<file path="src/rtl/scp_079_multistage_if.sv">
// Bus for the multistage intrusion controller.
// Carries the green/yellow/red requests in and the state, level, progress flags,
// dwell timer, cheat flag and retry count out.
// The DUT uses the slave modport; the driver uses the master modport.
interface scp_079_multistage_if #(
   parameter int STAGES = 2,
   parameter int TW     = 6
);
   logic              green;
   logic              yellow;
   logic              red;
   logic [2:0]        state;
   logic [3:0]        level;
   logic [STAGES:0]   a;
   logic [TW-1:0]     timer;
   logic              cheat_out;
   logic [3:0]        retries;

   modport master (
      output green, yellow, red,
      input  state, level, a, timer, cheat_out, retries
   );

   modport slave (
      input  green, yellow, red,
      output state, level, a, timer, cheat_out, retries
   );
endinterface

</file>
<file path="src/rtl/scp_079_multistage.sv">
// Multistage attack controller: LAYLOW -> ATTACK levels -> CONNECT, with a
// CHEAT penalty dwell that ends in LAYLOW or FAIL.
// Ports: clock, reset (async, active high), bus (slave):
//   in  green/yellow/red, out state/level/a/timer/cheat_out/retries.
// Optional: define SCP_079_RETRY_EN to let FAIL recover to LAYLOW.
module scp_079_multistage #(
   parameter int STAGES   = 2,
   parameter int TW       = 6,
   parameter int LAYLOW_T = 20,
   parameter int ATTACK_T = 10,
   parameter int CHEAT_T  = 15
) (
   input logic                clock,
   input logic                reset,
   scp_079_multistage_if.slave bus
);

   typedef enum logic [2:0] {
      S_LAYLOW  = 3'b000,
      S_CHEAT   = 3'b001,
      S_ATTACK  = 3'b010,
      S_FAIL    = 3'b100,
      S_CONNECT = 3'b101
   } state_t;

   localparam logic [STAGES:0] A_ONE  = 1;
   localparam logic [TW-1:0]   LAY_TH = TW'(LAYLOW_T);
   localparam logic [TW-1:0]   ATK_TH = TW'(ATTACK_T);
   localparam logic [TW-1:0]   CHT_TH = TW'(CHEAT_T);
   localparam logic [3:0]      TOP    = 4'(STAGES);

   state_t          state_q, state_n;
   logic [3:0]      level_q, level_n;
   logic [STAGES:0] a_q, a_n;
   logic [TW-1:0]   timer_q;
   logic            cheat_q, cheat_n;
   logic [3:0]      retries_q, retries_n;
   logic            step;

   // Any state or level change restarts the dwell count at 1.
   assign step = (state_n != state_q) || (level_n != level_q);

   always_ff @(posedge clock or posedge reset) begin
      if (reset) begin
         state_q   <= S_LAYLOW;
         level_q   <= 4'd0;
         a_q       <= '0;
         timer_q   <= '0;
         cheat_q   <= 1'b0;
         retries_q <= 4'd0;
      end else begin
         state_q   <= state_n;
         level_q   <= level_n;
         a_q       <= a_n;
         cheat_q   <= cheat_n;
         retries_q <= retries_n;
         if (step)
            timer_q <= TW'(1);
         else if (timer_q != '1)
            timer_q <= timer_q + 1'b1;
      end
   end

   always_comb begin
      state_n   = state_q;
      level_n   = level_q;
      a_n       = a_q;
      cheat_n   = cheat_q;
      retries_n = retries_q;
      unique case (state_q)
         S_LAYLOW: begin
            if (bus.red) begin
               state_n = S_CHEAT;
               cheat_n = 1'b1;
            end else if (bus.green && timer_q >= LAY_TH) begin
               state_n = S_ATTACK;
               level_n = 4'd1;
               a_n     = a_q | A_ONE;
            end
         end
         S_ATTACK: begin
            if (bus.red) begin
               state_n = S_CHEAT;
               cheat_n = 1'b1;
            end else if (bus.yellow) begin
               // Retreat drops the flag earned by the level being left.
               a_n = a_q & ~(A_ONE << (level_q - 4'd1));
               if (level_q > 4'd1) begin
                  level_n = level_q - 4'd1;
               end else begin
                  state_n = S_LAYLOW;
                  level_n = 4'd0;
               end
            end else if (bus.green && timer_q >= ATK_TH) begin
               if (level_q < TOP) begin
                  level_n = level_q + 4'd1;
                  a_n     = a_q | (A_ONE << level_q);
               end else begin
                  state_n = S_CONNECT;
                  a_n     = a_q | (A_ONE << STAGES);
               end
            end
         end
         S_CHEAT: begin
            if (timer_q >= CHT_TH) begin
               if (bus.red) begin
                  state_n = S_FAIL;
               end else begin
                  state_n = S_LAYLOW;
                  level_n = 4'd0;
                  a_n     = '0;
                  cheat_n = 1'b0;
               end
            end
         end
         S_FAIL: begin
`ifdef SCP_079_RETRY_EN
            if (timer_q >= CHT_TH && !bus.red) begin
               state_n = S_LAYLOW;
               level_n = 4'd0;
               a_n     = '0;
               cheat_n = 1'b0;
               if (retries_q != 4'hF)
                  retries_n = retries_q + 4'd1;
            end
`else
            retries_n = 4'd0;
`endif
         end
         S_CONNECT: begin
            state_n = S_CONNECT;
         end
         default: begin
            state_n = S_LAYLOW;
         end
      endcase
   end

   always_comb begin
      bus.state     = state_q;
      bus.level     = level_q;
      bus.a         = a_q;
      bus.timer     = timer_q;
      bus.cheat_out = cheat_q;
      bus.retries   = retries_q;
   end

endmodule
</file>
<file path="src/flat_wrapper.sv">
// flat-port wrapper written by rule: the top's interface ports become plain ports
module scp_079_multistage_flat 
#(
   parameter int STAGES   = 2,
   parameter int TW       = 6,
   parameter int LAYLOW_T = 20,
   parameter int ATTACK_T = 10,
   parameter int CHEAT_T  = 15
)
  (clock, reset, bus_green, bus_yellow, bus_red, bus_state, bus_level, bus_a, bus_timer, bus_cheat_out, bus_retries);
  scp_079_multistage_if #(.STAGES(STAGES), .TW(TW)) bus_i ();
  input logic clock;
  input logic reset;
  input wire logic [$bits(bus_i.green)-1:0] bus_green;
  input wire logic [$bits(bus_i.yellow)-1:0] bus_yellow;
  input wire logic [$bits(bus_i.red)-1:0] bus_red;
  output wire logic [$bits(bus_i.state)-1:0] bus_state;
  output wire logic [$bits(bus_i.level)-1:0] bus_level;
  output wire logic [$bits(bus_i.a)-1:0] bus_a;
  output wire logic [$bits(bus_i.timer)-1:0] bus_timer;
  output wire logic [$bits(bus_i.cheat_out)-1:0] bus_cheat_out;
  output wire logic [$bits(bus_i.retries)-1:0] bus_retries;
  assign bus_i.green = bus_green;
  assign bus_i.yellow = bus_yellow;
  assign bus_i.red = bus_red;
  assign bus_state = bus_i.state;
  assign bus_level = bus_i.level;
  assign bus_a = bus_i.a;
  assign bus_timer = bus_i.timer;
  assign bus_cheat_out = bus_i.cheat_out;
  assign bus_retries = bus_i.retries;
  scp_079_multistage #(.STAGES(STAGES), .TW(TW), .LAYLOW_T(LAYLOW_T), .ATTACK_T(ATTACK_T), .CHEAT_T(CHEAT_T)) u_core (.clock(clock), .reset(reset), .bus(bus_i));
endmodule
</file>
<file path="config.mk">
export PLATFORM = asap7
export DESIGN_NAME = scp_079_multistage_flat
export DESIGN_NICKNAME = d
export VERILOG_FILES = /design/src/rtl/scp_079_multistage_if.sv /design/src/rtl/scp_079_multistage.sv /design/src/flat_wrapper.sv
export SDC_FILE = /design/constraint.sdc
export NUM_CORES = 1
export LEC_CHECK = 0
export ABC_AREA = 1
export BUFFER_PORTS_ARGS = -buffer_cell BUFx2_ASAP7_75t_R
export CAP_MARGIN = 5
export CORE_MARGIN = 1.5
export CORE_UTILIZATION = 55
export CORNER = TC
export CTS_CLUSTER_SIZE = 28
export DETAILED_ROUTE_END_ITERATION = 10
export GPL_TIMING_DRIVEN = 0
export PLACE_DENSITY = 0.78
export SYNTH_ARGS = -nofsm -noshare
export SYNTH_HDL_FRONTEND = slang
export SYNTH_SLANG_ARGS = --single-unit
</file>
<file path="constraint.sdc">
# times in ps, capacitances in fF
create_clock -name clock -period 380 [get_ports clock]
set_input_delay 76 -clock clock [delete_from_list [all_inputs] [get_ports clock]]
set_output_delay 76 -clock clock [all_outputs]
set_load 1 [all_outputs]
</file>
Word-level counts from Yosys, hierarchy flattened

Cells that the tools add are included.
W data, S select, Z words.

Logic and storage cells: 84
Bits of input ports: 5
Output and inout bits: 21
Bits in registers: 17

Equal/unequal tests: 15
$lt $le $gt $ge: 5
Bitwise gates (word level): 4
Reductions and logical operators: 13
Add/sub/neg operators: 3
Shift-type cells: 2
Muxes and demuxes: 35

Operator list:

| cell                  | number |
|---|---|
| $mux W3               | 16 |
| $mux W4               | 9 |
| $pmux W3 S5           | 1 |
| $ge A6 B4 Y1 const B  | 2 |
| $mux W6               | 2 |
| $pmux W4 S3           | 1 |
| $pmux W3 S3           | 1 |
| $reduce_and A8 Y1     | 1 |
| $shl A1 B4 Y3 const A | 2 |
| $reduce_and A7 Y1     | 1 |
| $add A6 B1 Y6 const B | 1 |
| $eq A3 B3 Y1 const B  | 2 |
| $ge A6 B5 Y1 const B  | 1 |
| $ne A2 B1 Y1 const B  | 3 |
| $ne A2 B2 Y1 const B  | 3 |
| $ne A3 B2 Y1 const B  | 2 |
| $ne A6 B6 Y1 const B  | 1 |
| $reduce_and A6 Y1     | 1 |
| $reduce_bool A2 Y1    | 3 |
| $add A4 B1 Y4 const B | 1 |
| $gt A4 B1 Y1 const B  | 1 |
| $lt A4 B2 Y1 const B  | 1 |
| $mux W1               | 4 |
| $ne A4 B4 Y1          | 1 |
| 15 further kinds      | 16 |

Longest topological paths before layout

Gate-level depths: netlist of the first run.

Depth in word-level cells: 9
Depth in mapped cells: 11
Gate-level depth less buffers: 11

Least setup slack after synthesis of the first run

OpenSTA, ideal clock, no wires.

Path type: reg-to-reg
From: reg u_core.state_q[0], in the netlist u_core.bus.state[0]
To: reg u_core.timer_q[1], in the netlist u_core.bus.timer[1]
Setup slack: 83.0 ps
Period minus slack after synthesis: 297.0 ps
Data required time: 352.9 ps
Stages on the path, launching flop included: 10
Setup time: 27.1 ps
Arrival time: 269.9 ps
Buffers on the path: 1
Cells stage by stage: DFFASRHQNx1 NAND2x2 NOR2x2 BUFx12f OAI21x1 AOI21x1 OAI21x1 XOR2x1 NAND3x2 NOR3x1

Word-level cells in the longest chain between the ends: 8
Elaborated cells on any way between the ends: 20
Classes of those cells: 6 x eq/ne; 11 x mux; 3 x reduce/logical

Ends and longest elaborated chain:

| element                                       | line                     | RTL |
|---|---|---|
| start, declared                               | scp_079_multistage.sv:32 | `state_t state_q, state_n;` |
| start signal, assigned                        | scp_079_multistage.sv:52 | `state_q <= state_n;` |
| $mux W3                                       | scp_079_multistage.sv:95 | `if (level_q < TOP) begin` |
| $mux W3                                       | scp_079_multistage.sv:94 | `end else if (bus.green && timer_q >= ATK_TH) begin` |
| $mux W3                                       | scp_079_multistage.sv:85 | `end else if (bus.yellow) begin` |
| $mux W3                                       | scp_079_multistage.sv:82 | `if (bus.red) begin` |
| $pmux W3 S5                                   | scp_079_multistage.sv:70 | `unique case (state_q)` |
| $ne A3 B3 Y1                                  | scp_079_multistage.sv:41 | `assign step = (state_n != state_q) \|\| (level_n != level_q);` |
| $logic_or A1 B1 Y1 *                          | scp_079_multistage.sv:41 |  |
| $mux W6 or $reduce_bool A2 Y1 (tied branches) | -                        |  |
| end signal, assigned                          | scp_079_multistage.sv:60 | `timer_q <= timer_q + 1'b1;` |
| end, declared                                 | scp_079_multistage.sv:35 | `logic [TW-1:0] timer_q;` |

Mark *: on every way between the ends. The rest lies on a longest branch, timed or not.
A chain may end at the register's enable or synchronous reset.

Worst setup path after layout of the first run

From: reg u_core.state_q[0], in the netlist u_core.bus.state[0]
To: reg u_core.timer_q[5], in the netlist u_core.bus.timer[5]

The elaborated chain is that of the path after synthesis.

==> results.cfg, run 1 <==
[power_and_ir_drop]
sequentialPowerShare_pct = 26.8
power.density_mw_per_mm2 = 10900
peakVddDrop_mv = 2.03
intPower_mw = 0.155
clockPowerShare_pct = 9.0
p_switching_mw = 0.150
sw_frac_of_total_pct = 49.2
pwr-share-comb_pct = 64.2
p_leak_nw = 22.6

[synth]
ys_seq_area_share_pct = 26.8
ys_warn_count = 1
synthArstFlopShare_pct = 100
synth-main-ff-cell = DFFASRHQNx1
synth_area_um2 = 24.0
ys_types = 38
synthCells = 196
avgSynthCellArea_um2 = 0.123
ys_ff_latch = 17

[drt]
via_per_inst = 5.94
route.vias.total = 1706
ant_nets = 0
drc = 0
routed_wl_um = 424
first_iter_violations = 62
avgRoutedWirePerCell_um = 1.48
drt_first_pass_iters = 2

[setup_path]
cp.depth = 9
reg2reg_to = u_core.bus.timer[5]
critPathKind = reg2reg
cp_top_family = simple AND/OR/NAND/NOR gates
crit_chain = NAND2x2, NOR2x2, BUFx12f, OAI21x1, AOI21x1, OAI21x1, XOR2x1, NAND3x2, NOR3x1
r2r-start = u_core.bus.state[0]
slowest_stage = DFFASRHQNx1
reg2reg_slack_ps = 58
crit_path_frequent_cell = OAI21x1
critPathArrivalTime_ps = 349
crit_path_max_fanout = 10
worst-path-buf-inv = 1
end_kind = flop
critPathLaunch = u_core.bus.state[0]
cp.required_ps = 406
endpoint = u_core.bus.timer[5]
startpoint_type = flop
cpPeakStageDelay_ps = 87
ff2ff_path_depth = 9

[status]
outcome = finished, final reports clean

[global_routing]
track_usage_pct = 5.99
grt_max_degree = 18
grt_pass1_vias = 1576
grt_pass1_wl_um = 706
gr-total-overflow = 0

[finish]
final_common_cell = INVx1
n_antenna_cell = 0
finish.net_count = 245
final_area_um2 = 28.0
layout_common_cells = INVx1 (34), BUFx2 (29), NOR2x1 (23)
final_layout_size_suffix_gt1_share_pct = 28.5
area_delta_synth_final_pct = 16.6

[hold_path]
hp-class = in2async

[sta]
period_needed_ps = 322
setup_violations = 0
setup_slack_ps = 57.5
clock_skew_ps = 4.08
period_share_pct = 84.9
slew_viol_final = 0
tightestPinTransition_ps = 147
fin_tns_setup_ps = 0
relSlewSlack_pct = 54.1
fmax_mhz = 3100
hold_viol = 0
rsz0062_at_grt = false

[floorplan]
row_count = 24
die-area_um2 = 92.3
dieHeight_um = 9.61
ios = 26
core_area_um2 = 42.7
start_util_pct = 56.3
die_w_um = 9.61

[placed_design]
place_congestion = 0.496
dpl_cell_area_um2 = 27.7
io_buffers = 20
dp_hpwl_um = 349
place_ws_ps = 60.9

[clock_tree]
clock-root-buffer = BUFx2
cts_tree = done
cts_setup_buffers = 0
ctsResizeCount = 0
postCtsHoldBufs = 0
clockBufferDepth = 2
path_clk_slew_ps = 31
numCtsBuffers = 3
cts-htree-levels = 1
cts.sinks = 17
clock_latency_ps = 45

[flow_run]
cap_violations = 0
==> registers in the layout, indices dropped and copies added (netlist names) <==
name,count
u_core.bus.a,3
u_core.bus.cheat_out,1
u_core.bus.level,4
u_core.bus.state,3
u_core.bus.timer,6
==> area by class of cell <==
type	instances	area, um2
Sequential cell	17	6.44
Tie cell	21	0.919
Tap cell	48	1.40
Clock buffer	4	0.292
Inverter	39	1.95
Timing Repair Buffer	20	1.46
Fill cell	259	14.7
Multi-Input combinational cell	128	14.4
Buffer	10	1.12
==> worst min-delay path by stage <==
stage,startpoint,end,slack (ps),cells after the start
global placement,u_core.bus.cheat_out,u_core.bus.cheat_out,69,2
CTS,reset,u_core.bus.level[1],61,2
global route,reset,u_core.bus.level[1],61,2
detailed placement,u_core.bus.cheat_out,u_core.bus.cheat_out,69,2
finish,reset,u_core.bus.level[1],59,2
floorplan,u_core.bus.level[2],u_core.bus.level[2],70,1
==> cells in the mapped netlist (2+ instances only) <==
cell / instances / area share, %
INVx8: 2 / 1.2
NAND2x2: 4 / 2.4
AO32x1: 2 / 0.97
AND2x2: 7 / 2.5
INVx2: 3 / 0.73
OR3x1: 6 / 2.2
BUFx6f: 2 / 1.2
OAI21x1: 16 / 7.8
AND3x1: 5 / 1.8
NOR3x1: 5 / 3.3
NAND3x2: 2 / 2.4
NAND2x1: 14 / 5.1
BUFx2: 5 / 1.5
NOR2x1: 23 / 8.4
NOR2x2: 3 / 1.8
AO21x1: 9 / 3.3
DFFASRHQNx1: 17 / 27
NAND3x1: 5 / 3.3
AO21x2: 2 / 0.85
OA21x2: 2 / 0.85
AOI21x1: 10 / 4.9
XOR2x2: 3 / 2.0
INVx1: 34 / 6.2
==> worst reg2reg max path, stage by stage (launching register included) <==
cell	delay [ps]
DFFASRHQNx1	87
NAND2x2	38
NOR2x2	25
BUFx12f	26
OAI21x1	12
AOI21x1	13
OAI21x1	25
XOR2x1	36
NAND3x2	24
NOR3x1	17
==> power groups by stage <==
stage	logic, mW	clock network [mW]	registers (mW)
floorplan	0.166	0	0.0810
global placement	0.195	0	0.0833
detailed placement	0.196	0	0.0835
CTS	0.197	0.0285	0.0821
global route	0.206	0.0303	0.0831
finish	0.196	0.0275	0.0820
==> kinds of logic (layout without fill, tap and decap cells) <==
family                 Yosys count  after routing  synth area share, %
AO/OA/AOI/OAI                   46             46                 21.8
AND/OR/NAND/NOR                 78             78                 35.5
XOR/XNOR                         4              4                 2.73
flip-flops                      17             17                 26.8
buffers and inverters           49             73                 12.8
other                            2             21                0.364
==> stage by stage <==
step | power, mW | utilization [%] | instances | hold slack [ps]
finish | 0.306 | 65.6 | 287 | 59.4
global route | 0.320 | 65.6 | 287 | 60.8
CTS | 0.307 | 65.6 | 287 | 61.2
detailed placement | 0.280 | 64.9 | 283 | 69.4
floorplan | 0.247 | - | 215 | 70.2
global placement | 0.278 | 64.9 | 283 | 68.6
==> metal layers <==
| metal | global-route usage, % | wire length (um) | vias to the layer above |
|---|---|---|---|
| M7 | 0 | 0 | - |
| M6 | 0 | 0 | 0 |
| M5 | 1.88 | 15 | 0 |
| M4 | 1.72 | 29 | 18 |
| M3 | 11.4 | 200 | 78 |
| M2 | 14.2 | 178 | 928 |
| M1 | - | - | 682 |
(Power assumes the default switching activity.)
==> run 2: changes to the inputs <==
clock period = 300 ps   (was 380 ps; I/O delays follow)
==> results.cfg, run 2 (synthesis gave the netlist of run 1 again) <==
[finish]
largest_reg_flops = 6
n_antenna_cell = 0
finish.net_count = 258
fin_util_pct = 68.5
layout_common_cells = INVx1 (34), BUFx2 (29), NOR2x1 (23)
area_delta_synth_final_pct = 21.8
final_common_cell = INVx1
final_layout_size_suffix_gt1_share_pct = 32.1
fin_cells = 300

[flow_run]
cap_violations = 0

[drt]
wirelength_m2_um = 174
route.vias.total = 1772
first_iter_violations = 32
ant_nets = 0
wl_m4_um = 38
wl_m3_um = 215
drc = 0
drt_first_pass_iters = 2
avgRoutedWirePerCell_um = 1.48
routed_wl_um = 443
via_per_inst = 5.91

[placed_design]
dpl.cell_count = 283
place_congestion = 0.496
place_ws_ps = -19.1
dp_hpwl_um = 349
io_buffers = 20

[setup_path]
critPathKind = reg2reg
critPathArrivalTime_ps = 327
reg2reg_slack_ps = -0.9
end_kind = flop
ff2ff_path_depth = 11
startpoint_type = flop
r2r-start = u_core.bus.state[0]
cp.required_ps = 326
reg2reg_to = u_core.bus.timer[0]
crit_path_max_fanout = 3

[power_and_ir_drop]
pwr-share-comb_pct = 67.3
peakVddDrop_mv = 2.78
clockPowerShare_pct = 8.6
p_total_mw = 0.407
sw_frac_of_total_pct = 47.9
p_leak_nw = 25.2
intPower_mw = 0.212
sequentialPowerShare_pct = 24.2
p_switching_mw = 0.195
power.density_mw_per_mm2 = 13900

[global_routing]
globalRoutem2Util_pct = 14.4
track_usage_pct = 6.11
m3_usage_pct = 11.7
use_m4_pct = 1.72
grt.busiest_layer = M2
grt_pass1_vias = 1617
gr-total-overflow = 0
grt_pass1_wl_um = 722
grt_max_degree = 18

[clock_tree]
clock_latency_ps = 45
cts_tree = done
path_clk_slew_ps = 31
clock-root-buffer = BUFx2
cts.sinks = 17
postCtsHoldBufs = 0
ctsResizeCount = 0
clockBufferDepth = 2
cts-htree-levels = 1
numCtsBuffers = 3

[status]
outcome = complete, but fails checks
violations = negative setup slack

[sta]
fmax_mhz = 3320
tightestPinTransition_ps = 151
period_needed_ps = 301
period_share_pct = 100
rsz0062_at_grt = true
hold_viol = 0
setup_slack_ps = -0.903
clock_skew_ps = 4.06
slew_viol_final = 0
relSlewSlack_pct = 52.9
setup_violations = 1

[floorplan]
row_count = 24
core_area_um2 = 42.7
ios = 26
die-area_um2 = 92.3
start_util_pct = 56.3
die_w_um = 9.61
dieHeight_um = 9.61

[hold_path]
hp-class = in2async
run 2: cell count changes in the layout (fill, tap and decap cells not counted):
cell    before  now
BUFx3        1   12
BUFx6f       2    4
run 2: power by group through the flow:
stage	Sequential (mW)	Combinational, mW	Clock [mW]
after detailed placement	0.106	0.249	0
after floorplan	0.103	0.210	0
after global routing	0.0999	0.288	0.0384
after CTS	0.0986	0.271	0.0361
after global placement	0.106	0.247	0
final	0.0985	0.274	0.0348
run 2: area by class of cell:
type	instances	area [um2]
plain buffers	10	1.12
clock buffers	4	0.292
fillers	258	13.4
inverters	39	1.95
multi-input cells	128	14.4
flip-flops and latches	17	6.44
well taps	48	1.40
tie cells	21	0.919
repair buffers	33	2.71
run 2: timing repair:
item | in CTS | in global routing
hold endpoints to repair | 0 | 0
setup buffers | 6 | 7
setup endpoints to repair | 6 | 6
pin swaps | 2 | 10
run 2: worst max-delay path by stage:
| stage | end | from | cells past startpoint | slack [ps] |
|---|---|---|---|---|
| after floorplan | u_core.bus.timer[1] | u_core.bus.state[0] | 9 | 3 |
| after global placement | u_core.bus.timer[5] | u_core.bus.state[0] | 9 | -20 |
| after detailed placement | u_core.bus.timer[4] | u_core.bus.state[0] | 9 | -19 |
| after CTS | u_core.bus.timer[5] | u_core.bus.level[2] | 7 | 0.05 |
| after global routing | u_core.bus.timer[5] | u_core.bus.timer[5] | 10 | -10 |
| final | u_core.bus.timer[0] | u_core.bus.state[0] | 11 | -0.9 |
run 2: per-stage QoR:
stage	hold slack, ps	area (um2)	TNS, ps
after detailed placement	69.4	27.7	-109
after floorplan	70.2	24.9	0
after CTS	45.2	28.5	0
after global routing	44.8	29.3	-57.3
final	44.7	29.3	-0.903
after global placement	68.6	27.7	-112
run 2: routing by layer:
metal  vias up  part of all wire, %
M1         707                    -
M2         952                   39
M3          95                   49
M4          18                  8.6
M5           0                  3.4
M6           0                    0
M7           -                    0
run 2: critical path, cell delays in order (launching register included):
cell	delay, ps
DFFASRHQNx1	80
NAND2x2	29
NOR2x2	23
NAND2x2	20
NOR2x2	13
NOR2x1	14
NAND2x1	14
OAI21x1	21
OAI21x1	22
INVx1	15
NOR2x1	14
NAND3x1	13
==> run 3: changes to the inputs <==
CORE_ASPECT_RATIO = 0.75   (was unset)
==> results.cfg, run 3 (synthesis gave the netlist of run 1 again) <==
[status]
outcome = complete, but fails checks
violations = negative setup slack

[clock_tree]
clock_latency_ps = 46
clockBufferDepth = 2
cts_tree = done
clock-root-buffer = BUFx2
cts-htree-levels = 1
path_clk_slew_ps = 32
numCtsBuffers = 3
cts.sinks = 17

[drt]
via_per_inst = 6.26
wl_m4_um = 51
avgRoutedWirePerCell_um = 1.60
drt_first_pass_iters = 4
routed_wl_um = 474
wl_m3_um = 203
first_iter_violations = 61
wirelength_m2_um = 203
drc = 0
ant_nets = 0
route.vias.total = 1852

[sta]
setup_violations = 6
relSlewSlack_pct = 53.9
clock_skew_ps = 5.28
fmax_mhz = 3230
tightestPinTransition_ps = 147
fin_tns_setup_ps = -23.1
hold_viol = 0
slew_viol_final = 0
rsz0062_at_grt = true
period_share_pct = 103
setup_slack_ps = -9.99
period_needed_ps = 310

[placed_design]
dpl_cell_area_um2 = 27.5
dpl.cell_count = 275
dp_hpwl_um = 368
io_buffers = 20
place_congestion = 0.557
place_ws_ps = -21.9

[finish]
final_common_cell = INVx1
largest_reg_flops = 6
final_layout_size_suffix_gt1_share_pct = 33.2
n_antenna_cell = 0
area_delta_synth_final_pct = 21.8
layout_common_cells = INVx1 (34), BUFx2 (29), NOR2x1 (23)
fin_cells = 296
final_area_um2 = 29.3
finish.net_count = 262

[setup_path]
cp.required_ps = 326
critPathArrivalTime_ps = 336
critPathKind = reg2reg
worst-path-buf-inv = 1
slowest_stage = DFFASRHQNx1
startpoint_type = flop
cp_top_family = simple AND/OR/NAND/NOR gates
cpPeakStageDelay_ps = 82
end_kind = flop
crit_path_max_fanout = 3
crit_chain = NAND2x2, NOR2x2, NAND2x2, NOR2x2, NOR2x1, NAND2x1, OAI21x1, OAI21x1, INVx1, NOR2x1, NAND3x1

[floorplan]
die-area_um2 = 92.8
row_count = 20
core_area_um2 = 41.1
dieHeight_um = 8.72
start_util_pct = 58.4
ios = 26
die_w_um = 10.6

[global_routing]
grt_max_degree = 18
gr-total-overflow = 0
grt_pass1_vias = 1663
track_usage_pct = 6.57
grt_pass1_wl_um = 798

[power_and_ir_drop]
peakVddDrop_mv = 5.47
p_leak_nw = 25.3
power.density_mw_per_mm2 = 14300

[flow_run]
cap_violations = 0

[hold_path]
hp-class = in2async
[run 3: per-stage QoR]
step | util, % | power [mW] | hold WS (ps)
3_5_place_dp | 66.8 | 0.356 | 69.0
3_3_place_gp | 66.8 | 0.354 | 68.9
5_1_grt | 71.2 | 0.437 | 48.1
6_report | 71.2 | 0.420 | 44.0
4_1_cts | 70.3 | 0.411 | 44.7
2_1_floorplan | - | 0.313 | 70.2
[run 3: per-layer routing]
metal	GRT usage, %	up-vias	part of all wire [%]
M6	0	0	0
M1	-	716	-
M7	0	-	0
M4	2.54	18	11
M2	16.7	994	43
M3	11.4	124	43
M5	1.61	0	3.2
[run 3: final timing paths]
| kind | from | end | slack (ps) | depth (start not counted) |
|---|---|---|---|---|
| max | u_core.bus.state[0] | u_core.bus.timer[0] | -10 | 11 |
| min | reset | u_core.bus.a[1] | 44 | 2 |
| max reg2reg | u_core.bus.state[0] | u_core.bus.timer[0] | -10 | 11 |
| min reg2reg | u_core.bus.cheat_out | u_core.bus.cheat_out | 67 | 2 |
| max in group asynchronous | reset | u_core.bus.timer[0] | 226 | 2 |
| min in group clock | bus_red | u_core.bus.level[1] | 54 | 3 |
[run 3: timing repair]
item,4_1_cts,5_1_grt
hold buffers,0,0
gates resized for setup,0,0
setup buffers,13,4
pin swaps,5,12
setup endpoints to repair,6,6
[run 3: area by class of cell]
class / count / area [um2]
Tap cell: 40 / 1.17
Inverter: 39 / 1.95
Multi-Input combinational cell: 128 / 14.4
Clock buffer: 4 / 0.292
Buffer: 10 / 1.12
Sequential cell: 17 / 6.44
Fill cell: 238 / 11.9
Tie cell: 21 / 0.919
Timing Repair Buffer: 37 / 2.95
[run 3: power breakdown]
group	internal (mW)	switching (mW)
logic	0.127	0.160
clock network	0.0136	0.0214
registers	0.0802	0.0176
[run 3: worst reg2reg max path, stage delays in order (launching register included)]
cell	delay, ps
DFFASRHQNx1	82
NAND2x2	31
NOR2x2	22
NAND2x2	22
NOR2x2	14
NOR2x1	14
NAND2x1	14
OAI21x1	22
OAI21x1	25
INVx1	17
NOR2x1	14
NAND3x1	13
